===== src/rtl/sr_multi_ctrl.sv =====
// sr_multi_ctrl
//   Drives NCH configuration shift-register chains in parallel from one shared
//   clk_sr/load_sr pair. Each chain is shifted WIDTH bits (plus READ_DELAY
//   padding pulses). The chip readback is captured on each clk_sr falling
//   edge, and dout/mismatch are presented with a one-cycle valid pulse.
//
//   Ports
//     clk_in, rst    system clock, asynchronous active-high reset
//     pulse_in       start request (rising edge; ignored while busy)
//     din            write words, channel c at din[c*WIDTH +: WIDTH]
//     div            clk_sr half-period minus 1, in clk_in cycles
//     data_in        serial readback, one bit per chain
//     clk_sr         shift clock to the chip
//     data_out       serial write data, one bit per chain
//     load_sr        latch strobe to the chip (2 half-periods wide)
//     dout           captured readback words
//     valid          one-cycle pulse; dout/mismatch are updated in this cycle
//     busy           high from operation start until valid
//     mismatch       per-channel readback != written word
//
//   Optional build macro: SR_READBACK_CHECK_EN
//     defined   -> per-channel readback comparator; mismatch registered at valid
//     undefined -> no comparator is built; mismatch is tied to 0
module sr_multi_ctrl #(
    parameter int WIDTH           = 170,
    parameter int NCH             = 2,
    parameter int CNT_WIDTH       = 8,
    parameter int DIV_WIDTH       = 6,
    parameter int SHIFT_DIRECTION = 1,
    parameter int READ_DELAY      = 0
) (
    input  logic                 clk_in,
    input  logic                 rst,
    input  logic                 pulse_in,
    input  logic [NCH*WIDTH-1:0] din,
    input  logic [DIV_WIDTH-1:0] div,
    input  logic [NCH-1:0]       data_in,
    output logic                 clk_sr,
    output logic [NCH-1:0]       data_out,
    output logic                 load_sr,
    output logic [NCH*WIDTH-1:0] dout,
    output logic                 valid,
    output logic                 busy,
    output logic [NCH-1:0]       mismatch
);
    localparam int N = WIDTH + READ_DELAY;

    typedef enum logic [1:0] {IDLE, SHIFT, LOAD, DONE} state_t;
    state_t r_state, w_state_nxt;

    logic                            r_pulse_d;
    logic [DIV_WIDTH-1:0]            r_div;
    // Half-period counter in SHIFT; reused to time the 2H-cycle load window.
    logic [DIV_WIDTH:0]              r_hcnt;
    logic [CNT_WIDTH-1:0]            r_bitcnt;
    logic                            r_clk_sr, r_load_sr, r_valid, r_busy;
    // Transmit shifter: its output end drives data_out directly, and it is
    // zero outside SHIFT, so data_out is glitch-free and 0 when idle.
    logic [NCH-1:0][WIDTH-1:0]       r_tx, r_rx;
    logic [NCH*WIDTH-1:0]            r_dout;
    logic [NCH-1:0][WIDTH-1:0]       w_tx_sh, w_rx_sh;
    logic w_start, w_half, w_fall, w_last, w_load_end, w_keep;

    always_comb begin
        w_start     = pulse_in & ~r_pulse_d;
        w_half      = (r_hcnt == {1'b0, r_div});
        w_fall      = w_half & r_clk_sr;
        w_last      = (r_bitcnt == CNT_WIDTH'(N - 1));
        w_load_end  = (r_hcnt == {r_div, 1'b1});   // 2H-1
        w_state_nxt = r_state;
        case (r_state)
            IDLE:    if (w_start)          w_state_nxt = SHIFT;
            SHIFT:   if (w_fall && w_last) w_state_nxt = LOAD;
            LOAD:    if (w_load_end)       w_state_nxt = DONE;
            default:                       w_state_nxt = IDLE;
        endcase
    end

    // The first READ_DELAY samples are chip latency and are dropped.
    if (READ_DELAY == 0) begin : g_keep_all
        assign w_keep = 1'b1;
    end else begin : g_keep_late
        assign w_keep = (r_bitcnt >= CNT_WIDTH'(READ_DELAY));
    end

    if (SHIFT_DIRECTION != 0) begin : g_msb_first
        always_comb begin
            for (int c = 0; c < NCH; c++) begin
                data_out[c] = r_tx[c][WIDTH-1];
                w_tx_sh[c]  = {r_tx[c][WIDTH-2:0], 1'b0};
                w_rx_sh[c]  = {r_rx[c][WIDTH-2:0], data_in[c]};
            end
        end
    end else begin : g_lsb_first
        always_comb begin
            for (int c = 0; c < NCH; c++) begin
                data_out[c] = r_tx[c][0];
                w_tx_sh[c]  = {1'b0, r_tx[c][WIDTH-1:1]};
                w_rx_sh[c]  = {data_in[c], r_rx[c][WIDTH-1:1]};
            end
        end
    end

    always_ff @(posedge clk_in or posedge rst) begin
        if (rst) begin
            r_state   <= IDLE;
            r_pulse_d <= 1'b0;
            r_div     <= '0;
            r_hcnt    <= '0;
            r_bitcnt  <= '0;
            r_clk_sr  <= 1'b0;
            r_load_sr <= 1'b0;
            r_valid   <= 1'b0;
            r_busy    <= 1'b0;
            r_tx      <= '0;
            r_rx      <= '0;
            r_dout    <= '0;
        end else begin
            r_state   <= w_state_nxt;
            r_pulse_d <= pulse_in;
            r_busy    <= (w_state_nxt == SHIFT) || (w_state_nxt == LOAD);
            r_load_sr <= (w_state_nxt == LOAD);
            r_valid   <= (w_state_nxt == DONE);
            case (r_state)
                IDLE: if (w_start) begin
                    r_tx     <= din;
                    r_div    <= div;
                    r_hcnt   <= '0;
                    r_bitcnt <= '0;
                    r_clk_sr <= 1'b0;
                end
                SHIFT: begin
                    if (w_half) begin
                        r_hcnt   <= '0;
                        r_clk_sr <= ~r_clk_sr;
                        if (r_clk_sr) begin
                            // Falling edge: sample readback, then advance data.
                            r_bitcnt <= r_bitcnt + 1'b1;
                            r_tx     <= w_last ? '0 : w_tx_sh;
                            if (w_keep) r_rx <= w_rx_sh;
                        end
                    end else begin
                        r_hcnt <= r_hcnt + 1'b1;
                    end
                end
                LOAD:    r_hcnt <= r_hcnt + 1'b1;
                default: ;
            endcase
            if (w_state_nxt == DONE) r_dout <= r_rx;
        end
    end

`ifdef SR_READBACK_CHECK_EN
    logic [NCH-1:0][WIDTH-1:0] r_din;
    logic [NCH-1:0]            r_mismatch;

    always_ff @(posedge clk_in or posedge rst) begin
        if (rst) begin
            r_din      <= '0;
            r_mismatch <= '0;
        end else begin
            if (r_state == IDLE && w_start) r_din <= din;
            if (w_state_nxt == DONE)
                for (int c = 0; c < NCH; c++) r_mismatch[c] <= (r_rx[c] != r_din[c]);
        end
    end
    assign mismatch = r_mismatch;
`else
    assign mismatch = '0;
`endif

    assign clk_sr  = r_clk_sr;
    assign load_sr = r_load_sr;
    assign valid   = r_valid;
    assign busy    = r_busy;
    assign dout    = r_dout;
endmodule

===== config.mk =====
export PLATFORM = asap7
export DESIGN_NAME = sr_multi_ctrl
export DESIGN_NICKNAME = d
export VERILOG_FILES = /design/src/rtl/sr_multi_ctrl.sv
export SDC_FILE = /design/constraint.sdc
export NUM_CORES = 2
export LEC_CHECK = 0
export ABC_AREA = 1
export ABC_CLOCK_PERIOD_IN_PS = 3610
export BUFFER_PORTS_ARGS = -buffer_cell BUFx2_ASAP7_75t_R
export CORE_MARGIN = 1
export CORE_UTILIZATION = 55
export CORNER = BC
export DETAILED_ROUTE_END_ITERATION = 10
export PLACE_DENSITY_LB_ADDON = 0.25
export SYNTH_ARGS = -nofsm -noshare
export SYNTH_HDL_FRONTEND = slang
export SYNTH_SLANG_ARGS = --single-unit

===== constraint.sdc =====
# times in ps, capacitances in fF
create_clock -name clk_in -period 3610 [get_ports clk_in]
set_input_delay 1083 -clock clk_in [delete_from_list [all_inputs] [get_ports clk_in]]
set_output_delay 1083 -clock clk_in [all_outputs]
set_load 1 [all_outputs]

===== asap7_excerpts/config.mk =====
# Some lines of asap7/config.mk
# A value set with ?= is a default, which the design's own settings replace.
export DONT_USE_CELLS          = *x1p*_ASAP7* *xp*_ASAP7*
export DONT_USE_CELLS          += SDF* ICG*
export MIN_ROUTING_LAYER       ?= M2
export MIN_CLK_ROUTING_LAYER   ?= M4
export MAX_ROUTING_LAYER       ?= M7

===== asap7_excerpts/tech.lef =====
# Some lines of asap7/lef/asap7_tech_1x_201209.lef
LAYER M2
  TYPE ROUTING ;
  DIRECTION HORIZONTAL ;
  WIDTH 0.018 ;
  PITCH 0.045 0.036 ;
END M2
LAYER M3
  TYPE ROUTING ;
  DIRECTION VERTICAL ;
  PITCH 0.036 ;
  WIDTH 0.018 ;
END M3
LAYER M4
  TYPE ROUTING ;
  DIRECTION HORIZONTAL ;
  PITCH 0.048 ;
  WIDTH 0.024 ;
END M4
LAYER M5
  TYPE ROUTING ;
  DIRECTION VERTICAL ;
  PITCH 0.048 ;
  WIDTH 0.024 ;
END M5
LAYER M6
  TYPE ROUTING ;
  DIRECTION HORIZONTAL ;
  PITCH 0.064 ;
  WIDTH 0.032 ;
END M6
LAYER M7
  TYPE ROUTING ;
  DIRECTION VERTICAL ;
  PITCH 0.064 ;
  WIDTH 0.032 ;
  TYPE ROUTING ;
  DIRECTION VERTICAL ;
END M7
# Some lines of asap7/lef/asap7sc7p5t_28_R_1x_220121a.lef
SITE asap7sc7p5t
  CLASS CORE ;
  SIZE 0.054 BY 0.270 ;
END asap7sc7p5t

===== asap7_excerpts/setRC.tcl =====
# Some lines of asap7/setRC.tcl
# kohm/um and fF/um, for estimates until the routed wires are extracted.
set_layer_rc -layer M2 -resistance 4.62311E-02 -capacitance 1.84542E-01
set_layer_rc -layer M3 -resistance 3.63251E-02 -capacitance 1.53955E-01
set_layer_rc -layer M4 -resistance 2.03083E-02 -capacitance 1.89434E-01
set_layer_rc -layer M5 -resistance 1.93005E-02 -capacitance 1.71593E-01
set_layer_rc -layer M6 -resistance 1.18619E-02 -capacitance 1.76146E-01
set_layer_rc -layer M7 -resistance 1.25311E-02 -capacitance 1.47030E-01
set_wire_rc -signal -resistance 3.23151E-02 -capacitance 1.73323E-01
set_wire_rc -clock -resistance 5.13971E-02 -capacitance 1.44549E-01

===== asap7_excerpts/cells.lib =====
/* Parts of the Liberty data used for synthesis and timing (excerpt, values as in the source).
   Cells: for some kinds of gate, the type with the most total area after synthesis. It also covers
   part of the worst setup path after layout. Delay tables are given for some arcs of that path.
   Further tables are examples, with their first few index points only. Units and nominal
   conditions, the same in each file, are given once. Everything else is left out. */
/* asap7/lib/NLDM/asap7sc7p5t_AO_RVT_FF_nldm_211120.lib.gz */
library (asap7sc7p5t_AO_RVT_FF_nldm_211120) {
  delay_model : table_lookup;
  capacitive_load_unit (1,ff);
  leakage_power_unit : "1pW";
  time_unit : "1ps";
  voltage_unit : "1V";
  nom_temperature : 0;
  nom_voltage : 0.77;
  operating_conditions (PVT_0P77V_0C) {
    process : 1;
    temperature : 0;
    voltage : 0.77;
  }
  lu_table_template (delay_template_7x7_x1) {
    variable_1 : input_net_transition;
    variable_2 : total_output_net_capacitance;
  }
  cell (AOI21x1_ASAP7_75t_R) {
    area : 0.11664;
    pin (Y) {
      direction : output;
      function : "(!A1 * !B) + (!A2 * !B)";
      timing () {
        related_pin : "A1";
        timing_sense : negative_unate;
        timing_type : combinational;
        cell_rise (delay_template_7x7_x1) {
          index_1 ("5, 10, 20, 40, 80, 160, 320");
          index_2 ("0.36, 0.72, 1.44, 2.88, 5.76, 11.52, 23.04");
          values ( \
            "5.96814, 7.00437, 8.97875, 12.7661, 20.1556, 34.7842, 63.9627", \
            "6.90835, 8.06032, 10.0689, 13.8955, 21.3279, 36.0135, 65.1987", \
            "8.19471, 9.52115, 11.8893, 16.1288, 23.6446, 38.3999, 67.5834", \
            "10.0914, 11.7436, 14.5985, 19.5889, 28.0893, 42.9824, 72.2318", \
            "12.8026, 14.9031, 18.5292, 24.7752, 35.0048, 51.9836, 82.2085", \
            "16.9301, 19.694, 24.4606, 32.3027, 45.0723, 65.3918, 100.019", \
            "23.0616, 26.7893, 33.0203, 43.1364, 59.5542, 85.3671, 126.967" \
          );
        }
      }
    }
    pin (A1) {
      direction : input;
      capacitance : 1.23979;
    }
    pin (A2) {
      direction : input;
      capacitance : 1.08977;
    }
    pin (B) {
      direction : input;
      capacitance : 1.24162;
    }
  }
}
/* asap7/lib/NLDM/asap7sc7p5t_INVBUF_RVT_FF_nldm_220122.lib.gz */
library (asap7sc7p5t_INVBUF_RVT_FF_nldm_211120) {
  lu_table_template (delay_template_7x7_x1) {
    variable_1 : input_net_transition;
    variable_2 : total_output_net_capacitance;
  }
  cell (BUFx3_ASAP7_75t_R) {
    area : 0.08748;
    pin (Y) {
      direction : output;
      function : "A";
      timing () {
        related_pin : "A";
        timing_sense : positive_unate;
        timing_type : combinational;
        cell_rise (delay_template_7x7_x1) {
          index_1 ("5, 10, 20, 40, 80, 160, 320");
          index_2 ("1.44, 2.88, 5.76, 11.52, 23.04, 46.08, 92.16");
          values ( \
            "11.5991, 13.2707, 16.1685, 21.4832, 31.7658, 52.1587, 92.8633", \
            "13.1278, 14.7776, 17.6644, 22.9715, 33.2555, 53.6453, 94.3518", \
            "15.8255, 17.495, 20.3944, 25.6585, 35.9459, 56.3511, 97.0527", \
            "19.397, 21.1285, 24.0605, 29.4169, 39.6587, 60.0748, 100.767", \
            "24.01, 25.8579, 28.8689, 34.2457, 44.549, 64.9698, 105.804", \
            "29.7434, 31.8028, 35.0564, 40.4207, 50.6544, 71.1613, 111.883", \
            "36.184, 38.5544, 42.1955, 48.0169, 58.3653, 78.6883, 119.356" \
          );
        }
      }
    }
    pin (A) {
      direction : input;
      capacitance : 0.693513;
    }
  }
  cell (INVx1_ASAP7_75t_R) {
    area : 0.04374;
    leakage_power () {
      value : 32.6162;
    }
    pin (Y) {
      direction : output;
      function : "!A";
    }
    pin (A) {
      direction : input;
      capacitance : 0.683716;
    }
  }
}
/* asap7/lib/NLDM/asap7sc7p5t_OA_RVT_FF_nldm_211120.lib.gz */
library (asap7sc7p5t_OA_RVT_FF_nldm_211120) {
  cell (OA21x2_ASAP7_75t_R) {
    area : 0.10206;
    leakage_power () {
      value : 118.393;
    }
    pin (Y) {
      direction : output;
      function : "(A1 * B) + (A2 * B)";
    }
    pin (A1) {
      direction : input;
      capacitance : 0.618357;
    }
    pin (A2) {
      direction : input;
      capacitance : 0.64849;
    }
    pin (B) {
      direction : input;
      capacitance : 0.636321;
    }
  }
}
/* asap7/lib/NLDM/asap7sc7p5t_SIMPLE_RVT_FF_nldm_211120.lib.gz */
library (asap7sc7p5t_SIMPLE_RVT_FF_nldm_250407) {
  power_lut_template (power_template_7x7) {
    variable_1 : input_transition_time;
    variable_2 : total_output_net_capacitance;
  }
  cell (NAND2x1_ASAP7_75t_R) {
    area : 0.08748;
    cell_leakage_power : 73.0228;
    leakage_power () {
      value : 73.0228;
    }
    pin (Y) {
      direction : output;
      function : "(!A) + (!B)";
      internal_power () {
        related_pin : "B";
        rise_power (power_template_7x7) {
          index_1 ("5, 10");
          index_2 ("0.72, 1.44");
          values ( \
            "0.258992, 0.283162", \
            "0.236216, 0.257186" \
          );
        }
      }
    }
    pin (A) {
      direction : input;
      capacitance : 1.07898;
    }
    pin (B) {
      direction : input;
      capacitance : 1.08055;
    }
  }
  cell (NOR2x1_ASAP7_75t_R) {
    area : 0.08748;
    cell_leakage_power : 45.8729;
    leakage_power () {
      value : 45.8729;
    }
    pin (Y) {
      direction : output;
      function : "(!A * !B)";
    }
    pin (A) {
      direction : input;
      capacitance : 1.08944;
    }
    pin (B) {
      direction : input;
      capacitance : 1.10419;
    }
  }
}
/* asap7/lib/NLDM/asap7sc7p5t_SEQ_RVT_FF_nldm_220123.lib */
library (asap7sc7p5t_SEQ_RVT_FF_nldm_220123) {
  power_lut_template (passive_power_template_7x1) {
    variable_1 : input_transition_time;
  }
  cell (DFFASRHQNx1_ASAP7_75t_R) {
    area : 0.37908;
    leakage_power () {
      value : 190.671;
    }
    pin (QN) {
      direction : output;
      function : "IQN";
    }
    pin (CLK) {
      direction : input;
      capacitance : 0.503152;
      internal_power () {
        when : "(!D * !RESETN * !SETN * !QN)";
        rise_power (passive_power_template_7x1) {
          index_1 ("5, 10");
          values ( \
            "0.3345, 0.32966" \
          );
        }
      }
    }
    pin (D) {
      direction : input;
      capacitance : 0.623429;
    }
    pin (RESETN) {
      direction : input;
      capacitance : 0.802909;
    }
    pin (SETN) {
      direction : input;
      capacitance : 1.16446;
    }
    ff (IQN,IQNN) {
      clear : "!SETN";
      clocked_on : "CLK";
      next_state : "!D";
      preset : "!RESETN";
    }
  }
}

**Yosys cells after proc, flatten, opt, wreduce, memory -nomap -nowiden**

Cells that the tools add are included.
Widths: inputs -> output; s select.

- Add/subtract/negate cells: 2
- Equality and inequality tests: 11
- Reduce and logical (&&, ||, !) cells: 10
- Bitwise operators: 4
- Muxes and demuxes: 19

Operator list:

| operator | number |
|---|---|
| $mux 340 | 4 |
| $pmux 340 s2 | 1 |
| $mux 8 | 3 |
| $pmux 7 s3 | 1 |
| $pmux 8 s2 | 1 |
| $mux 7 | 2 |
| $add 8x1->8 const B | 1 |
| $eq 8x8->1 const B | 1 |
| $add 7x1->7 const B | 1 |
| $eq 7x6->1 | 1 |
| $eq 7x7->1 | 1 |
| $eq 2x2->1 const B | 3 |
| $mux 2 | 3 |
| $ne 2x2->1 const B | 3 |
| $pmux 2 s3 | 1 |
| $reduce_and 3->1 | 2 |
| $eq 2x1->1 const B | 2 |
| $reduce_and 2->1 | 2 |
| $reduce_and 4->1 | 1 |
| $reduce_bool 3->1 | 1 |
| $and 1x1->1 | 2 |
| $logic_not 2->1 | 1 |
| $mux 1 | 2 |
| $not 1->1 | 2 |
| 4 further kinds | 4 |

- Bits in registers: 1048

**Longest topological paths before layout**

- Word-level depth: 7
- Depth in mapped cells: 12
- Gate-level depth less buffers: 8

**Worst setup path before layout**

Ideal clock, no wire load.

- Path kind: input to register
- Start: input pulse_in
- End: register r_tx[136] in the netlist's numbering
- Required time: 3595.0 ps
- Path slack: 2361.3 ps
- Path buffers: 4
- Arrival time: 1233.7 ps
- Stages on the path: 9
- Cells stage by stage: AND4x1 > BUFx2 > INVx1 > AOI21x1 > BUFx3 > BUFx3 > BUFx3 > NAND2x1 > NAND2x1

- Longest elaborated chain between the ends: 3

Ends and longest elaborated chain:

| item | RTL line | source |
|---|---|---|
| start, declared | 34 | `input logic pulse_in,` |
| $and 1x1->1 | 65 | `w_start = pulse_in & ~r_pulse_d;` |
| $ne 2x2->1 (no line) | - |  |
| $reduce_and 4->1 (no line) | - |  |
| end signal, assigned | 126 | `r_tx <= din;` |
| end signal, assigned | 139 | `r_tx <= w_last ? '0 : w_tx_sh;` |
| end, declared | 59 | `logic [NCH-1:0][WIDTH-1:0] r_tx, r_rx;` |

No other way between the ends.
A chain may end at the register's enable or synchronous reset.

**Worst setup path after layout**

- Start: input pulse_in
- End: register r_tx[74] in the netlist's numbering

Same word-level chain as after synthesis.

**Use of the excerpt's cells after synthesis**

Cells by type:

| cell type | number | area of all instances (um^2) |
|---|---|---|
| DFFASRHQNx1 | 1048 | 397.276 |
| NAND2x1 | 1388 | 121.422 |
| OA21x2 | 680 | 69.401 |
| INVx1 | 1044 | 45.665 |
| NOR2x1 | 366 | 32.018 |
| BUFx3 | 40 | 3.499 |
| AOI21x1 | 12 | 1.400 |
| types not in the excerpt (23) | 1087 | 112.295 |
| total | 5665 | 782.975 |

**Worst setup path after layout, arc by arc**

Extracted parasitics: loads include the wires, and delays are computed at the effective capacitance, not at the whole load.

- Path kind: input to register
- Input arrival: 1083.0 ps

Arcs:

| cell type | arc | transitions | input wire delay (ps) | input slew (ps) | fanout | load capacitance (fF) | cell delay (ps) | output arrival (ps) |
|---|---|---|---|---|---|---|---|---|
| BUFx2 | A to Y | rise to rise | 0.4 | 1.4 | 2 | 1.48 | 11.8 | 1095.2 |
| AND4x1 | D to Y | rise to rise | 0.1 | 7.7 | 18 | 19.43 | 73.3 | 1168.6 |
| INVx1 | A to Y | rise to fall | 0.8 | 125.0 | 2 | 2.47 | 25.1 | 1194.5 |
| AOI21x1 | A1 to Y | fall to rise | 0.1 | 35.3 | 1 | 0.71 | 11.2 | 1205.8 |
| BUFx3 | A to Y | rise to rise | 0.0 | 22.0 | 52 | 65.90 | 59.0 | 1264.9 |
| BUFx6f | A to Y | rise to rise | 28.3 | 171.4 | 81 | 102.86 | 56.0 | 1349.2 |
| BUFx6f | A to Y | rise to rise | 24.8 | 144.3 | 67 | 86.29 | 35.9 | 1409.9 |
| BUFx6f | A to Y | rise to rise | 38.4 | 157.0 | 96 | 121.42 | 58.9 | 1507.2 |
| NAND2x1 | B to Y | rise to fall | 57.9 | 220.2 | 1 | 1.13 | 14.4 | 1579.6 |
| NAND2x1 | B to Y | fall to rise | 0.1 | 33.7 | 1 | 0.78 | 12.6 | 1592.2 |

- Arrival time: 1592.3 ps
- Required time: 3677.4 ps
- Path slack: 2085.1 ps

==> out/results.ini <==
[final_layout]
antenna_cells=0
syn2layout_area_growth_pct=13.7
finalNetCount=7482
drive_gt1_share_pct=21.6
fill_cells=7413

[critical_path]
worstSetupStartpoint=pulse_in
cp_top_family=buffers and inverters
start_kind=primary input
rr_startpoint=r_hcnt[1]
cp_cell_sequence=BUFx2 -> AND4x1 -> INVx1 -> AOI21x1 -> BUFx3 -> BUFx6f -> BUFx6f -> BUFx6f -> NAND2x1 -> NAND2x1
worst-setup-path-type=in -> reg
cp-end-kind=flip-flop
critPathBufInv=6
worstPathMaxFanout=96
cpMaxStageDelayCell=AND4x1
required_ps=3677
critical_path_arrival_ps=1592
crit_top_cell=BUFx6f
max_stage_delay_ps=73

[timing]
maxSlewHeadroom_pct=-4.88
max_freq_mhz=656
min_period_over_period_pct=42.2
fin_crit_ps=1525
finalHoldViolCount=0
rsz0062_at_grt=no
worst_hold_slack_ps=38.9
skew_ps=12.6
worstMarginPinSlew_ps=336
slew_violations=40
fin_setup_tns_ps=0
setup_violations=0

[global_route]
track_usage_pct=12.1
grt_max_degree=155
grt_pass1_vias=47600
overflow=0
grt_pass1_wl_um=25200

[min_path]
hold_class=reg -> reg
hold_start=r_tx[261]

[pwr]
leakage_nw=517
internal-power_uw=454
combPwrFrac_pct=5.5
pwr-share-clk_pct=50.3
swShare_pct=28.5
vdd_drop_max_mv=0.609
seqPwrFrac_pct=44.2
power_density_mw_per_mm2=715
p_sw_uw=182

[clock_tree]
path_clk_slew_ps=21
root_buffer=BUFx8
cts_buffers=53
post_cts_resized=0
htree_levels=2
cts_buffer_depth=3
hold_buffers=0
cts_tree=built
clkLatencyLatePin_ps=88
cts_setup_buffers=0
numClockSinks=1048

[detailed_routing]
wl_um=16200
drc=0
vias=52200
wl_per_cell_um=2.16
initialDrtViolationCount=1511
drt-pass1-iter-count=4
ant_nets=0
viasPerCell=6.94

[synth]
synth_top_area_share_pct=50.7
yosys_most_used_dff=DFFASRHQNx1
synth_cells=5665
synth-seq-cells=1048
synth.most_common_cell=NAND2x1
yosysTopAreaCell=DFFASRHQNx1
async_flop_share_pct=100
yosys_warnings=1
netlist_area_sq_um=783
yosysSeqAreaShare_pct=50.7
syn_area_per_cell_sq_um=0.138
synth_cell_types=30
netlist_top_cells_area=DFFASRHQNx1 (51%), NAND2x1 (16%), OA21x2 (8.9%)
synthTopCellsByCount=NAND2x1 (1388), DFFASRHQNx1 (1048), INVx1 (1044), OA21x2 (680), NOR2x1 (366)

[die]
start_util_pct=55.4
die_area_sq_mm=0.00158
core_sq_mm=0.00141
ioPinCount=699
die_x_um=39.7
fp.dieH_um=39.7
rows=139

[placed_design]
post-dp-hpwl_um=10700
numPortBuffers=696
gp_congestion=0.572

[outcome]
violations=slew limit
status=finished, violations left

[job]
drv_cap=0

cell usage in the layout (no fill, tap or decap):
cell / synthesis / final
BUFx12: 0 / 8
INVx3: 0 / 7
XNOR2x1: 1 / 1
DFFASRHQNx1: 1048 / 1048
OAI22x1: 339 / 339
NOR2x2: 1 / 3
NAND2x2: 1 / 1
OA21x2: 680 / 680
AND2x2: 1 / 1
CKINVDCx16: 0 / 1
INVx4: 0 / 5
INVx2: 2 / 2
BUFx8: 0 / 15
TIEHIx1: 1 / 1048
XNOR2x2: 1 / 1
AO21x1: 8 / 8
OAI21x1: 12 / 12
NOR3x2: 0 / 1
OR5x1: 1 / 1
BUFx3: 40 / 22
BUFx6f: 4 / 29
CKINVDCx12: 0 / 1
AND4x1: 4 / 4
OR2x2: 1 / 1
AND3x1: 343 / 343
NAND2x1: 1388 / 1388
INVx5: 0 / 3
TIELOx1: 1 / 2
INVx1: 1044 / 1042
AOI21x1: 12 / 12
NOR3x1: 2 / 1
NOR2x1: 366 / 364
XOR2x1: 1 / 1
BUFx16f: 0 / 51
NAND3x1: 4 / 4
BUFx2: 340 / 701
XOR2x2: 13 / 13
OR4x1: 4 / 4
through the flow:
| step | util [%] | instances | setup WS [ps] | power [mW] | area, sq um |
|---|---|---|---|---|---|
| floorplan | - | 6713 | 498 | 0.332 | 829 |
| global placement | 61.3 | 7422 | 2055 | 0.323 | 867 |
| detailed placement | 61.3 | 7422 | 2062 | 0.323 | 867 |
| CTS | 62.9 | 7514 | 2152 | 0.638 | 890 |
| global route | 62.9 | 7516 | 2090 | 0.653 | 890 |
| finish | 62.9 | 7516 | 2085 | 0.636 | 890 |
worst paths after layout:
path                             end  slack, ps  cells after the start
hold / removal             r_tx[262]         39                      3
min in group asynchronous  r_tx[279]       1026                      2
setup reg to reg            r_tx[74]       3001                     12
hold reg to reg            r_tx[262]         39                      3
setup / recovery            r_tx[74]       2085                     10
max in group asynchronous  r_rx[325]       2169                      5
sequential cells by signal, summed over array words and instances, names as in the netlist, 2 cells and up:
signal,cells
dout,340
r_rx,340
r_tx,338
r_bitcnt,8
r_hcnt,7
r_div,6
data_out,2
r_state,2
power groups by stage:
stage / Combinational, mW / Sequential [mW] / Clock (mW)
after global routing: 0.0374 / 0.281 / 0.334
after CTS: 0.0344 / 0.282 / 0.322
after global placement: 0.0344 / 0.289 / 0
final: 0.0350 / 0.281 / 0.320
after floorplan: 0.0217 / 0.310 / 0
after detailed placement: 0.0343 / 0.289 / 0
final cells by class:
| cell class | count | area (sq um) | area share, % |
|---|---|---|---|
| clock buffers | 77 | 20.6 | 2.31 |
| repair buffers | 749 | 57.5 | 6.46 |
| tie cells | 1050 | 45.9 | 5.16 |
| flip-flops and latches | 1048 | 397 | 44.6 |
| inverters | 1046 | 45.8 | 5.15 |
| multi-input cells | 3183 | 311 | 34.9 |
| clock inverters | 15 | 1.92 | 0.216 |
| well taps | 348 | 10.1 | 1.14 |
metal layers:
layer | up-vias | wire length, um | part of all wire [%] | GRT usage (%)
M7 | - | 0 | 0 | 0
M6 | 0 | 0 | 0 | 0
M5 | 2 | 524 | 3.2 | 2.36
M4 | 453 | 2190 | 14 | 3.83
M3 | 3332 | 7830 | 48 | 23.6
M2 | 29100 | 5680 | 35 | 30.0
M1 | 19200 | - | - | -
tightest hold or removal path: stages, from the launching register on:
cell and delay, ps:
DFFASRHQNx1 43, OAI22x1 8, NAND2x1 9, NAND2x1 6
logic make-up after synthesis:
kind of cell / after synthesis / synth area share [%]
AND/OR/NAND/NOR: 2116 / 23.7
buffers and inverters: 1432 / 9.56
AO/OA/AOI/OAI: 1051 / 15.6
XOR/XNOR: 16 / 0.331
other: 2 / 0.0112
flip-flops: 1048 / 50.7
(Power assumes the default switching activity.)
